## src/rtl/arb_pkg.sv

```systemverilog
// arb_pkg: shared state encodings, grant constants and helpers for the round-robin arbiter
package arb_pkg;
  typedef enum logic [1:0] {
    ST_IDLE = 2'd0,
    ST_G0   = 2'd1,
    ST_G1   = 2'd2
  } state_e;
  localparam logic [1:0] GNT_NONE = 2'b00;
  localparam logic [1:0] GNT0     = 2'b01;
  localparam logic [1:0] GNT1     = 2'b10;
  function automatic state_e st_of(input logic s);
    return s ? ST_G1 : ST_G0;
  endfunction
  function automatic logic [1:0] gnt_of(input state_e st);
    return st == ST_G0 ? GNT0 : st == ST_G1 ? GNT1 : GNT_NONE;
  endfunction
endpackage

```

## src/rtl/mux_2_1.sv

```systemverilog
// mux_2_1: single-bit 2:1 multiplexer, in[0] when s=0, in[1] when s=1
module mux_2_1 (
  input  logic       s,
  input  logic [1:0] in,
  output logic       y
);
  assign y = in[s];
endmodule

```

## src/rtl/mux2_rr_arbiter.sv

```systemverilog
// mux2_rr_arbiter: packet-granular round-robin arbiter steering two valid/ready streams onto one
module mux2_rr_arbiter
  import arb_pkg::*;
#(
  parameter int DATA_W    = 8,
  parameter int MAX_BEATS = 16
) (
  input  logic              clk,
  input  logic              rst,
  input  logic [1:0]        in_valid,
  input  logic [1:0]        in_last,
  input  logic [DATA_W-1:0] in_data0,
  input  logic [DATA_W-1:0] in_data1,
  output logic [1:0]        in_ready,
  output logic              out_valid,
  output logic              out_last,
  output logic [DATA_W-1:0] out_data,
  input  logic              out_ready,
  output logic [1:0]        grant,
  output logic              err_pulse
);
  localparam int CW = $clog2(MAX_BEATS);
  localparam logic [CW-1:0] CNT_LAST = CW'(MAX_BEATS - 1);
  state_e        state_q;
  logic          sel_q, prio_q, err_q;
  logic [CW-1:0] cnt_q;
  logic          busy, mux_valid, mux_last, acc, rel, oth, pick;
  assign busy = state_q != ST_IDLE;
  assign oth  = ~sel_q;
  assign pick = &in_valid ? prio_q : in_valid[1];
  for (genvar i = 0; i < DATA_W; i++) begin : g_data
    mux_2_1 u_data (.s(sel_q), .in({in_data1[i], in_data0[i]}), .y(out_data[i]));
  end
  mux_2_1 u_valid (.s(sel_q), .in(in_valid), .y(mux_valid));
  mux_2_1 u_last  (.s(sel_q), .in(in_last),  .y(mux_last));
  assign out_valid = busy & mux_valid;
  assign out_last  = busy & mux_last;
  assign in_ready  = {state_q == ST_G1 & out_ready, state_q == ST_G0 & out_ready};
  assign grant     = gnt_of(state_q);
  assign err_pulse = err_q;
  assign acc       = out_valid & out_ready;
  // a packet ends on its last beat or when the watchdog limit is reached without one
  assign rel       = acc & (out_last | cnt_q == CNT_LAST);
  always_ff @(posedge clk) begin
    if (rst) begin
      state_q <= ST_IDLE;
      sel_q   <= 1'b0;
      prio_q  <= 1'b0;
      cnt_q   <= '0;
      err_q   <= 1'b0;
    end else begin
      err_q <= rel & ~out_last;
      if (!busy) begin
        if (|in_valid) begin
          state_q <= st_of(pick);
          sel_q   <= pick;
          cnt_q   <= '0;
        end
      end else if (rel) begin
        prio_q <= oth;
        cnt_q  <= '0;
        if (in_valid[oth]) begin
          state_q <= st_of(oth);
          sel_q   <= oth;
        end else begin
          state_q <= ST_IDLE;
        end
      end else if (acc) begin
        cnt_q <= cnt_q + 1'b1;
      end
    end
  end
endmodule

```

## config.mk

```make
export PLATFORM = ihp-sg13g2
export DESIGN_NAME = mux2_rr_arbiter
export DESIGN_NICKNAME = d
export VERILOG_FILES = /design/src/rtl/arb_pkg.sv /design/src/rtl/mux_2_1.sv /design/src/rtl/mux2_rr_arbiter.sv
export SDC_FILE = /design/constraint.sdc
export NUM_CORES = 1
export LEC_CHECK = 0
export BUFFER_PORTS_ARGS = -buffer_cell sg13g2_buf_2
export CORE_AREA = 20 20 83 86
export CTS_CLUSTER_SIZE = 4
export DETAILED_ROUTE_END_ITERATION = 7
export DIE_AREA = 0 0 103 106
export GPL_ROUTABILITY_DRIVEN = 0
export GPL_TIMING_DRIVEN = 0
export HOLD_SLACK_MARGIN = 0.12
export PLACE_DENSITY = 0.63
export SLEW_MARGIN = 5
export SYNTH_ARGS = -nofsm -noshare
export SYNTH_HDL_FRONTEND = slang
export SYNTH_SLANG_ARGS = --single-unit
```

## constraint.sdc

```tcl
create_clock -name clk -period 2.14 [get_ports clk]
set_clock_uncertainty 0.15 [all_clocks]
set_input_delay 0.107 -clock clk [delete_from_list [all_inputs] [get_ports clk]]
set_output_delay 0.107 -clock clk [all_outputs]
set_load 0.01 [all_outputs]
```

==> impl_metrics.csv <==
group,metric,value,unit
clock_tree,root_buffer,"buf_2",
critical_path,critPathKind,"in2reg",
timing,final-hold-violation-count,0,
critical_path,critPathLaunchType,"input port",
timing,fin_crit,1530,ps
logic_synthesis,yosysSeqAreaShare,37.39,%
drt,first_iter_violations,90,
timing,whs,133.3,ps
timing,tightestPinTransition,236.6,ps
floorplanning,nWellTaps,0,
grt,grt_usage,3.670,%
floorplanning,fp.dieH,106,µm
clock_tree,clockBufferDepth,2,
floorplanning,core_area,3774,µm²
clock_tree,cts_tree,"built",
drt,vias,657,
cells_and_area,diodes,0,
clock_tree,clk_pin_slew,50,ps
clock_tree,clock_sinks,9,
drt,metal2_length,1932,µm
critical_path,arrival,1410,ps
floorplanning,rows,16,
timing,rsz0062_at_grt,"no",
grt,grt_pass1_vias,677,
timing,setup_viol,0,
logic_synthesis,synth_ff_type,"dfrbpq_1",
timing,fanout_violations,0,
drt,drc_errors,0,
grt,grt_pass1_wl,4356,µm
timing,post-route-period-util,71.50,%
cells_and_area,drive_above_1_share,34.09,%
drt,dr_wl_metal4,25,µm
hold_path,worstHoldPathCells,4,
logic_synthesis,syn_inst,79,
timing,relSlewSlack,90.57,%
clock_tree,ctsHoldBuffers,2,
grt,grtUsagemetal2,11.95,%
power_and_ir_drop,ir_worst_vdd,0.002074,V
cells_and_area,area_growth,40.15,%
drt,via_per_inst,4.977,
grt,grt_most_used_layer,"Metal2",
logic_synthesis,synth.distinct_cells,26,
floorplanning,io_pins,38,
timing,slew_viol_final,0,
critical_path,critPathMaxFanout,8,
drt,wl_metal3,867,µm
placement,dpl.hpwl,2457,µm
drt,drt_pass1_iterations,4,
logic_synthesis,syn-cell-area,1179,µm²
grt,grt_start_max_net_pins,9,
drt,postRouteAntennaNets,0,
critical_path,crit_path_end_kind,"flip-flop",
logic_synthesis,syn_avg_cell_area,14.93,µm²
job,max-cap-violations,0,
critical_path,reg2regPathDepth,7,
logic_synthesis,yosys_warnings,1,
critical_path,crit_required,2020,ps
grt,grt_use_metal3,3.983,%
clock_tree,cts_resized,0,
floorplanning,start_util,31.25,%
power_and_ir_drop,p_leak,140.7,nW
floorplanning,dieArea,10920,µm²
logic_synthesis,ys_ff_latch,9,
power_and_ir_drop,pwr_density_cell,419.4,nW/µm²
cells_and_area,finalNetCount,156,
outcome,status,"finished, final reports clean",
grt,metal4_usage,0,%
floorplanning,die_w,103,µm
clock_tree,htreeDepth,1,
clock_tree,clock_latency,160,ps
hold_path,min_path_type,"in2reg",
timing,max_clock_freq,0.6535,GHz
clock_tree,cts_buffers,3,
grt,antenna_found_initial,0,
placement,port_buffers,37,
grt,overflow,0,
drt,routedWlPerCell,21.40,µm
timing,finalSetupTns,0,ps
clock_tree,cts_setup_buffers,0,
drt,routed_wl,2825,µm
-- synthesized netlist by cell type, drive strengths merged, types with 2 or more instances --
library cell,instances,share of area (%)
a21oi,6,4.6
nor2,5,3.1
inv,2,0.92
nand4,2,1.8
dfrbpq,9,37
nand3,3,2.3
and3,2,2.2
xor2,2,2.5
or2,2,1.7
nor3,2,1.5
mux2,10,16
buf,11,8.0
nand2b,2,1.5
o21ai,5,3.8
nand2,3,1.8
nor2b,3,2.3
and2,5,3.8
-- where the power goes --
part / total (mW) / internal, mW / switching (mW)
sequential: 0.291 / 0.269 / 0.0222
combinational: 0.335 / 0.184 / 0.151
clock: 0.0666 / 0.0293 / 0.0372
-- registers in the layout (all words and copies together) (netlist names) --
| register | flops |
|---|---|
| prio_q | 1 |
| state_q | 2 |
| cnt_q | 4 |
| err_pulse | 1 |
| sel_q | 1 |
-- cell families (layout without fill, tap and decap cells) --
logic type             Yosys count  count (layout)  synth area share (%)
buffers and inverters           13              58                 8.923
flip-flops                       9               9                 37.39
other                            1               9                0.6154
multiplexers                    10              10                 15.54
AND/OR/NAND/NOR                 31              31                 24.62
AO/OA/AOI/OAI                   13              13                 10.46
XOR/XNOR                         2               2                 2.462
-- layout by cell type, fill, tap and decap left out, types with 3 or more instances in the layout --
cell type	synthesis	final
nor2_1	5	5
nand3_1	3	3
a21oi_1	6	6
buf_1	9	11
tiehi	1	9
buf_2	0	40
o21ai_1	5	5
mux2_1	9	9
dfrbpq_1	9	9
nor2b_1	3	3
inv_1	2	3
and2_1	5	5
nand2_1	3	3
-- final timing paths --
kind | from | to | slack [ps]
max reg2reg | sel_q | cnt_q[3] | 690
max | in_valid[1] | cnt_q[3] | 610
min | out_ready | cnt_q[3] | 130
min reg2reg | cnt_q[3] | cnt_q[3] | 150
-- layout make-up --
cell class                      instances  area (µm²)
Timing Repair Buffer                   41       382.8
Multi-Input combinational cell         56       626.0
Sequential cell                         9       440.9
Clock buffer                            3       27.22
Clock inverter                          1       5.443
Fill cell                             241        2121
Tie cell                                9       65.32
Buffer                                 11       94.35
Inverter                                2       10.89
-- metal layers --
layer	vias up	part of all wire, %
Metal5	-	0
Metal4	0	0.88
Metal2	279	68
Metal1	370	-
Metal3	8	31
-- through the flow --
step	util, %	power [mW]	area, µm²	worst slack (ps)	cells
after CTS	43.80	0.6998	1653	602.0	132
after global placement	41.68	0.6188	1573	885.9	124
after floorplan	-	0.5128	1237	1006	87
final	43.80	0.6933	1653	609.8	132
after global routing	43.80	0.7414	1653	533.1	132
after detailed placement	42.07	0.6305	1588	713.9	126
-- critical path, stage by stage --
cell,delay (ps)
dlygate4sd3_1,360
buf_2,100
mux2_1,130
and3_2,130
o21ai_1,50
buf_4,120
buf_1,140
nand3_1,180
a21oi_1,90
No activity file was read; power rests on OpenSTA's default activity.
